<file path="config.mk">
export PLATFORM = ihp-sg13g2
export DESIGN_NAME = mips_writeback_unit
export DESIGN_NICKNAME = d
export VERILOG_FILES = /design/src/rtl/mips_writeback_unit.sv
export SDC_FILE = /design/constraint.sdc
export NUM_CORES = 1
export LEC_CHECK = 0
export ABC_CLOCK_PERIOD_IN_PS = 5400
export BUFFER_PORTS_ARGS = -buffer_cell sg13g2_buf_2
export CORE_UTILIZATION = 35
export CTS_BUF_LIST = sg13g2_buf_2
export CTS_CLUSTER_DIAMETER = 60
export DETAILED_ROUTE_END_ITERATION = 12
export PLACE_DENSITY = 0.56
export SLEW_MARGIN = 20
export SYNTH_ARGS = -nofsm -noshare
export SYNTH_HDL_FRONTEND = slang
export SYNTH_SLANG_ARGS = --single-unit
export TNS_END_PERCENT = 100
</file>
<file path="constraint.sdc">
create_clock -name clk -period 5.4 [get_ports clk]
set_input_delay 1.35 -clock clk [delete_from_list [all_inputs] [get_ports clk]]
set_output_delay 1.35 -clock clk [all_outputs]
set_load 0.02 [all_outputs]
</file>
<file path="src/rtl/mips_writeback_unit.sv">
`default_nettype none
// ============================================================================
// Module      : mips_writeback_unit
// Description : Register-file write-port arbiter for ALU results and load
//               returns, with a collision FIFO and a pending-write hazard query.
// Revision    : 1.0 - initial release
// ============================================================================
module mips_writeback_unit #(
   parameter int DATA_WIDTH = 32,
   parameter int FIFO_DEPTH = 2
) (
   input  logic                  clk,
   input  logic                  reset,
   input  logic                  alu_valid,
   output logic                  alu_ready,
   input  logic [4:0]            alu_dst,
   input  logic [DATA_WIDTH-1:0] alu_data,
   input  logic                  load_issue,
   output logic                  load_issue_ready,
   input  logic [4:0]            load_dst,
   input  logic                  mem_rvalid,
   input  logic [DATA_WIDTH-1:0] mem_rdata,
   input  logic [4:0]            query_addr_1,
   input  logic [4:0]            query_addr_2,
   input  logic [4:0]            query_addr_dst,
   output logic                  hazard,
   output logic                  rf_write_enable,
   output logic [4:0]            rf_dst_addr,
   output logic [DATA_WIDTH-1:0] rf_write_data
);

   localparam int PTR_W = $clog2(FIFO_DEPTH);
   localparam int CNT_W = PTR_W + 1;
   localparam logic [CNT_W-1:0] C_FIFO_FULL = CNT_W'(FIFO_DEPTH);
   localparam logic [PTR_W-1:0] C_PTR_ONE   = PTR_W'(1);
   localparam logic [CNT_W-1:0] C_CNT_ONE   = CNT_W'(1);

   typedef enum logic [0:0] {
      S_IDLE      = 1'b0,
      S_WAIT_LOAD = 1'b1
   } state_t;

   state_t                r_state;
   logic [4:0]            r_load_dst;
   logic [4:0]            r_fifo_dst  [FIFO_DEPTH];
   logic [DATA_WIDTH-1:0] r_fifo_data [FIFO_DEPTH];
   logic [PTR_W-1:0]      r_rd_ptr;
   logic [PTR_W-1:0]      r_wr_ptr;
   logic [CNT_W-1:0]      r_count;

   logic                  w_fifo_empty;
   logic                  w_fifo_full;
   logic                  w_alu_accept;
   logic                  w_load_return;
   logic                  w_sel_valid;
   logic [4:0]            w_sel_dst;
   logic [DATA_WIDTH-1:0] w_sel_data;
   logic                  w_push;
   logic                  w_pop;
   logic [31:0]           w_pend;
   logic [PTR_W-1:0]      w_off;

   assign w_fifo_empty     = (r_count == '0);
   assign w_fifo_full      = (r_count == C_FIFO_FULL);
   assign alu_ready        = !reset && !w_fifo_full;
   assign load_issue_ready = !reset && (r_state == S_IDLE);
   assign w_alu_accept     = alu_valid && alu_ready;
   assign w_load_return    = (r_state == S_WAIT_LOAD) && mem_rvalid;

   // Load return beats queued ALU results, which beat a fresh ALU result;
   // a fresh result only bypasses the FIFO when nothing older is queued.
   always_comb begin
      w_sel_valid = 1'b0;
      w_sel_dst   = '0;
      w_sel_data  = '0;
      w_pop       = 1'b0;
      w_push      = 1'b0;
      if (w_load_return) begin
         w_sel_valid = 1'b1;
         w_sel_dst   = r_load_dst;
         w_sel_data  = mem_rdata;
         w_push      = w_alu_accept;
      end else if (!w_fifo_empty) begin
         w_sel_valid = 1'b1;
         w_sel_dst   = r_fifo_dst[r_rd_ptr];
         w_sel_data  = r_fifo_data[r_rd_ptr];
         w_pop       = 1'b1;
         w_push      = w_alu_accept;
      end else if (w_alu_accept) begin
         w_sel_valid = 1'b1;
         w_sel_dst   = alu_dst;
         w_sel_data  = alu_data;
      end
   end

   // One bit per architectural register that still has a write in flight.
   always_comb begin
      w_pend = '0;
      w_off  = '0;
      if (r_state == S_WAIT_LOAD) begin
         w_pend[r_load_dst] = 1'b1;
      end
      for (int i = 0; i < FIFO_DEPTH; i++) begin
         w_off = PTR_W'(i) - r_rd_ptr;
         if ({1'b0, w_off} < r_count) begin
            w_pend[r_fifo_dst[i]] = 1'b1;
         end
      end
      if (rf_write_enable) begin
         w_pend[rf_dst_addr] = 1'b1;
      end
      w_pend[0] = 1'b0;
   end

   assign hazard = w_pend[query_addr_1] | w_pend[query_addr_2] | w_pend[query_addr_dst];

   always_ff @(posedge clk) begin
      if (reset) begin
         r_state         <= S_IDLE;
         r_load_dst      <= '0;
         r_rd_ptr        <= '0;
         r_wr_ptr        <= '0;
         r_count         <= '0;
         rf_write_enable <= 1'b0;
         rf_dst_addr     <= '0;
         rf_write_data   <= '0;
      end else begin
         // $0 writes are consumed but never reach the register file.
         rf_write_enable <= w_sel_valid && (w_sel_dst != 5'd0);
         if (w_sel_valid) begin
            rf_dst_addr   <= w_sel_dst;
            rf_write_data <= w_sel_data;
         end

         case (r_state)
            S_IDLE: begin
               if (load_issue) begin
                  r_load_dst <= load_dst;
                  r_state    <= S_WAIT_LOAD;
               end
            end
            S_WAIT_LOAD: begin
               if (mem_rvalid) begin
                  r_state <= S_IDLE;
               end
            end
            default: r_state <= S_IDLE;
         endcase

         if (w_push) begin
            r_fifo_dst[r_wr_ptr]  <= alu_dst;
            r_fifo_data[r_wr_ptr] <= alu_data;
            r_wr_ptr              <= r_wr_ptr + C_PTR_ONE;
         end
         if (w_pop) begin
            r_rd_ptr <= r_rd_ptr + C_PTR_ONE;
         end
         case ({w_push, w_pop})
            2'b10:   r_count <= r_count + C_CNT_ONE;
            2'b01:   r_count <= r_count - C_CNT_ONE;
            default: r_count <= r_count;
         endcase
      end
   end

endmodule
`default_nettype wire

</file>
==> impl_metrics.csv, run 1 <==
group,metric,value,unit
status,outcome,"finished with violations",
status,violations,"max-fanout violations",
floorplan,die_w,237,um
critical_path,r2r-start,"r_count[0]$_SDFFE_PP0P_",
clock_network,ctsHoldBuffers,0,
sta,drv_fanout,1,
power,comb_power_share,17.0,%
final_layout,layout.nets,1275,
hold_path,hp-start,"r_load_dst[0]$_SDFFE_PP0P_",
clock_network,cts_setup_buffers,0,
job,maxCapViolCount,0,
clock_network,cts_tree,"built",
power,total_leakage_power,1550,nW
floorplan,rows,53,
floorplan,core_area,40400,um^2
clock_network,clock_sinks,123,
logic_synthesis,synthTopCellsByCount,"dfrbpq_1 (123), mux2_1 (103), a21oi_1 (92)",
logic_synthesis,yosys.area.top_type,"dfrbpq_1",
route,vias_per_cell,6.40,
grt,antenna_found_initial,0,
logic_synthesis,ys_seq_area_share,42.2,%
clock_network,root_buffer,"buf_2",
hold_path,hp-class,"flop to flop",
sta,clock_skew,12.9,ps
critical_path,cp_max_fo,8,
logic_synthesis,avgSynthCellArea,16.1,um^2
logic_synthesis,yosysWarnings,1,
sta,rsz0062_at_grt,"false",
sta,maxSlewViolCount,0,
critical_path,crit_end,"hazard",
logic_synthesis,synth_top_area_share,42.2,%
clock_network,clock_latency,420,ps
floorplan,die_y,237,um
place,port_buffers,134,
final_layout,drive_above_1_share,17.2,%
logic_synthesis,ys_top_cells_by_area,"dfrbpq_1 (42%), mux2_1 (13%), a22oi_1 (6.3%)",
sta,relSlewSlack,71.9,%
grt,first_global_vias,7763,
power,ir_drop,3.27,mV
power,p_seq_share,64.5,%
logic_synthesis,synth_most_common_cell,"dfrbpq_1",
logic_synthesis,synthCells,885,
floorplan,die_area,56200,um^2
place,dp_hpwl,28800,um
floorplan,taps,0,
critical_path,endpoint_kind,"output pin",
clock_network,cts_max_path_buffers,3,
logic_synthesis,synth_seq_cells,123,
critical_path,rr_endpoint,"rf_write_data[3]$_SDFFE_PP0P_",
critical_path,crit_path_start_kind,"input port",
sta,hold_viol_final,0,
power,netSwitchingFraction,22.1,%
final_layout,fin_util,41.1,%
power,netSwitchingPower,0.506,mW
clock_network,path_clk_slew,50,ps
power,total_power,2.29,mW
critical_path,r2r_setup_slack,3420,ps
critical_path,worstSetupStartpoint,"query_addr_2[1]",
critical_path,r2r_cells,7,
power,power.share.clock,18.5,%
route,drc,0,
logic_synthesis,synth_cell_types,35,
grt,grtUsageTotal,8.60,%
floorplan,pin_count,135,
final_layout,syn_to_final_growth,16.1,%
final_layout,antenna_cells,0,
route,drt_iter0_markers,489,
power,p_per_area,138,nW/um^2
sta,finalSetupTns,0,ps
place,gp_congestion,0.558,
sta,fmax,252,MHz
clock_network,cts.repair.resized,0,
route,num_vias,7579,
floorplan,initial_core_util,35.4,%
route,wirelength,36800,um
critical_path,cp.required,4050,ps
grt,grt_overflow,0,
logic_synthesis,synthFlopType,"dfrbpq_1",
power,intPower,1.78,mW
sta,min_period_over_period,73.4,%
sta,setup_viol,0,
grt,grt_max_degree,17,
clock_network,htree_levels,5,
grt,grt_pass1_wl,55100,um
logic_synthesis,synth_area,14300,um^2
route,wire_per_inst,31.1,um
sta,worst_pin_slew,704,ps
critical_path,crit_type,"input port to output pin",
route,ant_nets,0,
route,drt_pass1_iterations,5,
clock_network,cts_inserted_buffers,49,
sta,layout_min_cycle_time,3960,ps
critical_path,arrival,2610,ps
[cell families after synthesis]
logic type / synth area share (%)
muxes: 13.1
AOI/OAI and AO/OA: 19.5
and+or+nand+nor: 18.7
buffers and inverters: 6.19
DFF: 42.2
other: 0.0508
xor gates and xnor gates: 0.305
[area by class of cell]
| class | count | area [um^2] |
|---|---|---|
| clock buffer | 49 | 445 |
| clock inverter | 5 | 27.2 |
| fill | 2577 | 23800 |
| inverter | 10 | 59.9 |
| multi-input combinational | 664 | 7360 |
| sequential | 123 | 6030 |
| tie | 123 | 893 |
| timing repair buffer | 210 | 1770 |
[worst min-delay path by stage]
stage                                           endpoint  slack [ps]  depth (start not counted)
after CTS                     r_load_dst[0]$_SDFFE_PP0P_         320                          2
final                         r_load_dst[0]$_SDFFE_PP0P_         310                          2
after detailed placement  rf_write_data[19]$_SDFFE_PP0P_         300                          2
after global routing        r_fifo_data[0][11]$_DFFE_PP_         330                          1
after global placement        r_load_dst[0]$_SDFFE_PP0P_         300                          2
after floorplan             r_fifo_data[1][19]$_DFFE_PP_         300                          1
[flip-flops by register name, indices dropped and copies added, names as in the netlist, named ones only]
| name | flops |
|---|---|
| r_rd_ptr | 1 |
| r_wr_ptr | 1 |
| r_fifo_data | 64 |
| rf_write_data | 32 |
| rf_write_enable | 1 |
| r_count | 2 |
| r_fifo_dst | 10 |
| r_load_dst | 5 |
| r_state | 1 |
| rf_dst_addr | 5 |
[cells in the final DEF (no fill, tap or decap), drive strengths merged]
cell and n:
nand4 10, a221oi 47, a21o 2, mux2 103, o21ai 29, tiehi 123
and4 4, nand2 79, dfrbpq 123, nor3 34, inv 15, xor2 1
nor4 22, nand3 16, and2 16, a22oi 83, a21oi 97, xnor2 2
or2 5, nor2 48, nand3b 3, buf 259, nor2b 29, and3 4
nand2b 30
[critical path: stages]
cell and delay (ps):
buf_2 50, buf_1 150, buf_1 170, buf_1 150
nor3_1 70, nand2_1 60, and4_1 170, o21ai_1 50
o21ai_1 90, a21oi_1 60, o21ai_1 120, buf_2 120
[metal layers]
metal / global-route usage (%) / up-vias / wire, um
Metal1: - / 3828 / -
Metal2: 19.8 / 3499 / 17500
Metal3: 14.7 / 252 / 17700
Metal4: 0.356 / 0 / 1580
Metal5: 0 / - / 0
[power by group through the flow]
stage	clock [mW]	sequential [mW]	combinational [mW]
floorplan	0	1.48	0.280
global placement	0	1.49	0.384
detailed placement	0	1.50	0.384
CTS	0.432	1.48	0.387
global route	0.484	1.49	0.425
finish	0.422	1.48	0.390
[per-stage QoR]
step	cells	setup slack (ps)	hold slack, ps	cell area, um^2
after floorplan	1007	1740	297	15200
after global placement	1130	1460	298	16100
after detailed placement	1130	1460	303	16100
after CTS	1184	1450	318	16600
after global routing	1184	1300	332	16600
final	1184	1440	312	16600
Power figures use the tool's default switching activity.
==> run 2: changes to the inputs <==
Settings changed: ABC_CLOCK_PERIOD_IN_PS 5400 to 3200, PLACE_DENSITY 0.56 to 0.58.
Clock period 5.4 ns to 3.2 ns, I/O delays scaled along.
==> run 2 against run 1 <==
Against the previous run: the flow still finishes with violations (max-fanout violations); total power increased by 68%; sequential share of layout area decreased by 0.18 points; via count increased by 1.1%; cell area increased by 0.49%; wire length down 3.0%; count of clock-buffer cells in the layout stayed put; final cell count grew 0.84%; sequential power increased by 68%; first-iteration DRC count rose by 11%; critical path type is now flop to output pin.
==> impl_metrics.csv, run 2 (synthesized netlist as in run 1, its figures left out) <==
group,metric,value,unit
clock_network,clock_latency,420,ps
hold_path,holdPathEnd,"rf_write_data[1]$_SDFFE_PP0P_",
power,intPower,3.01,mW
route,wirelength,35700,um
sta,relSlewSlack,77.2,%
power,p_per_area,231,nW/um^2
sta,min_period_over_period,93.2,%
critical_path,r2r_cells,7,
route,wl_metal2,17400,um
clock_network,cts_inserted_buffers,49,
sta,fmax,335,MHz
grt,grtUsageTotal,8.35,%
power,ir_drop,3.99,mV
power,comb_power_share,17.0,%
sta,worst_pin_slew,571,ps
floorplan,core_area,40400,um^2
final_layout,final_common_cell,"buf_2",
job,maxCapViolCount,0,
floorplan,initial_core_util,35.4,%
sta,hold_viol_final,0,
hold_path,hold-path-cell-count,2,
critical_path,endpoint_kind,"output pin",
route,wl_metal4,1630,um
status,outcome,"finished with violations",
power,power.share.clock,18.2,%
clock_network,cts_max_path_buffers,3,
critical_path,rr_endpoint,"rf_write_data[0]$_SDFFE_PP0P_",
power,netSwitchingFraction,21.7,%
route,wire_per_inst,29.9,um
place,port_buffers,134,
final_layout,largest_reg_flops,64,
grt,first_global_vias,7780,
clock_network,ctsHoldBuffers,0,
final_layout,fin_cells,1194,
critical_path,crit_type,"flop to output pin",
hold_path,hp-start,"rf_write_data[1]$_SDFFE_PP0P_",
final_layout,layout.nets,1285,
critical_path,r2r-start,"r_count[0]$_SDFFE_PP0P_",
route,ant_nets,0,
grt,grt_pass1_wl,54000,um
final_layout,drive_above_1_share,17.4,%
route,drt_pass1_iterations,5,
power,p_seq_share,64.8,%
status,violations,"max-fanout violations",
floorplan,die_y,237,um
grt,antenna_found_initial,0,
critical_path,r2r_setup_slack,1270,ps
final_layout,fin_util,41.3,%
place,dp_hpwl,28500,um
critical_path,cp.required,2400,ps
sta,finalSetupTns,0,ps
final_layout,final_cell_mix,"buf_2 (186), dfrbpq_1 (123), tiehi (123), mux2_1 (103), a21oi_1 (92)",
sta,drv_fanout,1,
sta,maxSlewViolCount,0,
critical_path,cp_max_fo,7,
floorplan,taps,0,
grt,grt_overflow,0,
floorplan,rows,53,
route,vias_per_cell,6.41,
critical_path,arrival,2180,ps
final_layout,top_register,"r_fifo_data",
clock_network,clock_sinks,123,
sta,clock_skew,17.2,ps
place,gp_congestion,0.565,
route,dr_wl_metal3,16600,um
sta,hold_ws,320,ps
clock_network,htree_levels,5,
power,total_leakage_power,1520,nW
sta,layout_min_cycle_time,2980,ps
grt,grt_max_degree,17,
floorplan,pin_count,135,
final_layout,reg_top3,"r_fifo_data (64), rf_write_data (32), r_fifo_dst (10)",
final_layout,antenna_cells,0,
sta,rsz0062_at_grt,"false",
floorplan,die_area,56200,um^2
final_layout,syn_to_final_growth,16.7,%
place,dp_cells,1137,
power,netSwitchingPower,0.835,mW
floorplan,die_w,237,um
clock_network,cts_tree,"built",
route,num_vias,7659,
clock_network,root_buffer,"buf_2",
hold_path,hp-class,"flop to flop",
route,drc,0,
route,drt_iter0_markers,543,
critical_path,crit_path_start_kind,"flop",
sta,setup_viol,0,
clock_network,path_clk_slew,60,ps
run 2: cell count changes in the layout (fill, tap and decap cells not counted), sizes merged:
cell / previous run / this run
buf: 259 / 269
run 2: layer usage:
layer / up-vias / GRT usage, % / part of all wire [%]
Metal5: - / 0 / 0.27
Metal2: 3471 / 19.5 / 49
Metal3: 323 / 14.2 / 46
Metal1: 3854 / - / -
Metal4: 11 / 0.194 / 4.6
run 2: how the worst max path moves through the flow:
stage | start | endpoint | slack, ps | depth (start not counted)
CTS | r_load_dst[3]$_SDFFE_PP0P_ | hazard | 190 | 11
global placement | query_addr_dst[1] | hazard | 420 | 11
detailed placement | query_addr_dst[1] | hazard | 420 | 11
floorplan | query_addr_dst[1] | hazard | 640 | 9
finish | r_count[1]$_SDFFE_PP0P_ | hazard | 220 | 11
global route | r_count[1]$_SDFFE_PP0P_ | hazard | 1 | 11
run 2: layout make-up:
class | instances | area [um^2]
repair buffers | 220 | 1850
clock inverters | 5 | 27.2
clock buffers | 49 | 445
tie cells | 123 | 893
fillers | 2649 | 23700
flip-flops and latches | 123 | 6030
multi-input cells | 664 | 7370
inverters | 10 | 59.9
run 2: critical path: stages, from the launching register on:
cell	delay, ps
dfrbpq_1	270
a21oi_2	140
buf_1	160
nor2_2	100
a221oi_1	300
a221oi_1	160
a221oi_1	130
and4_1	190
a21oi_1	40
a22oi_1	100
o21ai_1	60
buf_2	110
run 2: repair_timing:
item                                    4_1_cts  5_1_grt
resized for setup                             0        1
setup buffers                                 0        3
endpoints found under the setup margin        0        1
run 2: per-stage QoR:
stage	setup slack (ps)	total power, mW	cell area (um^2)
after global routing	1.34	4.04	16700
after CTS	187	3.87	16600
after floorplan	642	2.97	15200
after global placement	416	3.17	16200
final	217	3.85	16700
after detailed placement	422	3.17	16200
run 2: power groups by stage:
stage / Combinational (mW) / Sequential, mW / Clock [mW]
floorplan: 0.473 / 2.50 / 0
global placement: 0.647 / 2.52 / 0
detailed placement: 0.647 / 2.53 / 0
CTS: 0.652 / 2.49 / 0.720
global route: 0.720 / 2.51 / 0.805
finish: 0.655 / 2.49 / 0.701
==> run 3: changes to the inputs <==
Settings changed: ABC_CLOCK_PERIOD_IN_PS 3200 to 2700.
Clock period 3.2 ns to 2.7 ns, I/O delays scaled along.
==> run 3 against run 2 <==
Against the previous run: the run still ends with max-fanout violations unresolved; die area unchanged; sequential power increased by 19%; first-iteration DRC count is 15% higher; final cell count is 5.9% higher; wire length increased by 4.8%; worst hold slack lost 4.3 ps; critical endpoint unchanged; largest power group unchanged; highest routed layer unchanged.
==> impl_metrics.csv, run 3 (synthesized netlist as in run 1, its figures left out) <==
group,metric,value,unit
status,outcome,"finished with violations",
status,violations,"max-fanout violations",
clock_network,path_clk_slew,50,ps
sta,clock_skew,18.2,ps
clock_network,root_buffer,"buf_2",
floorplan,rows,53,
sta,hold_viol_final,0,
clock_network,htree_levels,5,
power,comb_power_share,17.9,%
clock_network,ctsHoldBuffers,0,
final_layout,area.sequential,6060,um^2
route,num_vias,8075,
job,maxCapViolCount,0,
sta,min_period_over_period,99.0,%
power,p_per_area,265,nW/um^2
sta,finalSetupTns,0,ps
power,power.share.clock,18.2,%
floorplan,die_area,56200,um^2
power,netSwitchingPower,1.03,mW
power,netSwitchingFraction,22.1,%
power,total_leakage_power,1500,nW
floorplan,core_area,40400,um^2
sta,hold_ws,316,ps
final_layout,fillers,2538,
floorplan,pin_count,135,
power,ir_drop,3.39,mV
power,total_power,4.64,mW
critical_path,cp.required,2030,ps
critical_path,arrival,2000,ps
sta,rsz0062_at_grt,"true",
grt,first_global_vias,8037,
final_layout,largest_reg_flops,64,
final_layout,syn_to_final_growth,22.8,%
sta,relSlewSlack,81.7,%
grt,grt_overflow,0,
grt,antenna_found_initial,0,
sta,layout_min_cycle_time,2670,ps
route,ant_nets,0,
clock_network,clock_sinks,123,
route,wirelength,37400,um
critical_path,r2r_setup_slack,850,ps
final_layout,drive_above_1_share,23.6,%
route,vias_per_cell,6.38,
clock_network,clock_latency,430,ps
power,intPower,3.61,mW
floorplan,initial_core_util,35.4,%
clock_network,cts_max_path_buffers,3,
sta,drv_fanout,1,
critical_path,crit_path_start_kind,"flop",
floorplan,taps,0,
place,port_buffers,134,
power,p_seq_share,64.0,%
route,wire_per_inst,29.6,um
place,gp_congestion,0.567,
floorplan,die_w,237,um
final_layout,multiInputGateArea,7510,um^2
sta,fmax,374,MHz
critical_path,cp_max_fo,8,
grt,grt_pass1_wl,56400,um
final_layout,final_common_cell,"buf_2",
route,drt_iter0_markers,622,
clock_network,cts_inserted_buffers,49,
place,dp_hpwl,29300,um
critical_path,crit_type,"flop to output pin",
critical_path,r2r-start,"r_state$_SDFF_PP0_",
sta,worst_pin_slew,458,ps
final_layout,reg_top3,"r_fifo_data (64), rf_write_data (32), r_fifo_dst (10)",
critical_path,worstSetupStartpoint,"r_load_dst[3]$_SDFFE_PP0P_",
sta,setup_viol,0,
grt,grt_max_degree,17,
final_layout,top_register,"r_fifo_data",
clock_network,cts_tree,"built",
sta,maxSlewViolCount,0,
critical_path,endpoint_kind,"output pin",
hold_path,hp-class,"flop to flop",
floorplan,die_y,237,um
route,drc,0,
final_layout,antenna_cells,0,
hold_path,hp-start,"rf_write_data[5]$_SDFFE_PP0P_",
final_layout,final_cell_mix,"buf_2 (221), tiehi (123), buf_1 (109), dfrbpq_1 (105), mux2_1 (103)",
route,drt_pass1_iterations,5,
grt,grtUsageTotal,8.73,%
final_layout,layout.nets,1356,
-- run 3: cell count changes in the layout (fill, tap and decap cells not counted), sizes merged --
cell,delta
buf,+71
-- run 3: timing repair --
| action | in CTS | in global routing |
|---|---|---|
| endpoints found under the hold margin | 0 | 0 |
| pin swaps | 13 | 35 |
| gates resized for setup | 22 | 50 |
| setup buffers | 17 | 43 |
| setup endpoints to repair | 1 | 1 |
-- run 3: cell type report --
cell class                 count  area share, %
clock buffer                  49           2.54
tie                          123           5.09
inverter                      10          0.352
multi-input combinational    664           42.8
timing repair buffer         291           14.5
sequential                   123           34.6
clock inverter                 5          0.155
-- run 3: final timing paths --
| path | end | cells past startpoint |
|---|---|---|
| hold reg to reg | rf_write_data[5]$_SDFFE_PP0P_ | 2 |
| setup / recovery | hazard | 10 |
| hold / removal | rf_write_data[5]$_SDFFE_PP0P_ | 2 |
| setup reg to reg | r_fifo_data[0][5]$_DFFE_PP_ | 8 |
-- run 3: per-layer routing --
metal	wire length, um	global-route usage, %
Metal5	267	0
Metal3	16700	14.4
Metal2	17900	20.7
Metal4	2510	0.496
-- run 3: stage by stage --
stage	worst slack, ps	instance area [um^2]	utilization (%)	std cells
2_1_floorplan	392	15200	-	1007
3_3_place_gp	269	16300	40.3	1151
3_5_place_dp	290	16300	40.3	1151
4_1_cts	0.770	17000	42.1	1222
5_1_grt	-147	17500	43.4	1265
6_report	25.9	17500	43.4	1265
-- run 3: power groups by stage --
stage,logic (mW),registers (mW),clock network (mW)
after floorplan,0.561,2.96,0
after global placement,0.779,2.99,0
after detailed placement,0.776,3.00,0
after CTS,0.792,2.96,0.859
after global routing,0.909,3.00,0.952
final,0.829,2.97,0.843
-- run 3: worst max-delay path, stage by stage (launching register included) --
cell and delay (ps):
dfrbpq_1 270, nand2b_1 120, nor2_1 100, a221oi_1 240, nand2_1 150, mux2_1 150
a221oi_1 150, a22oi_1 110, a22oi_1 100, o21ai_1 70, buf_2 110
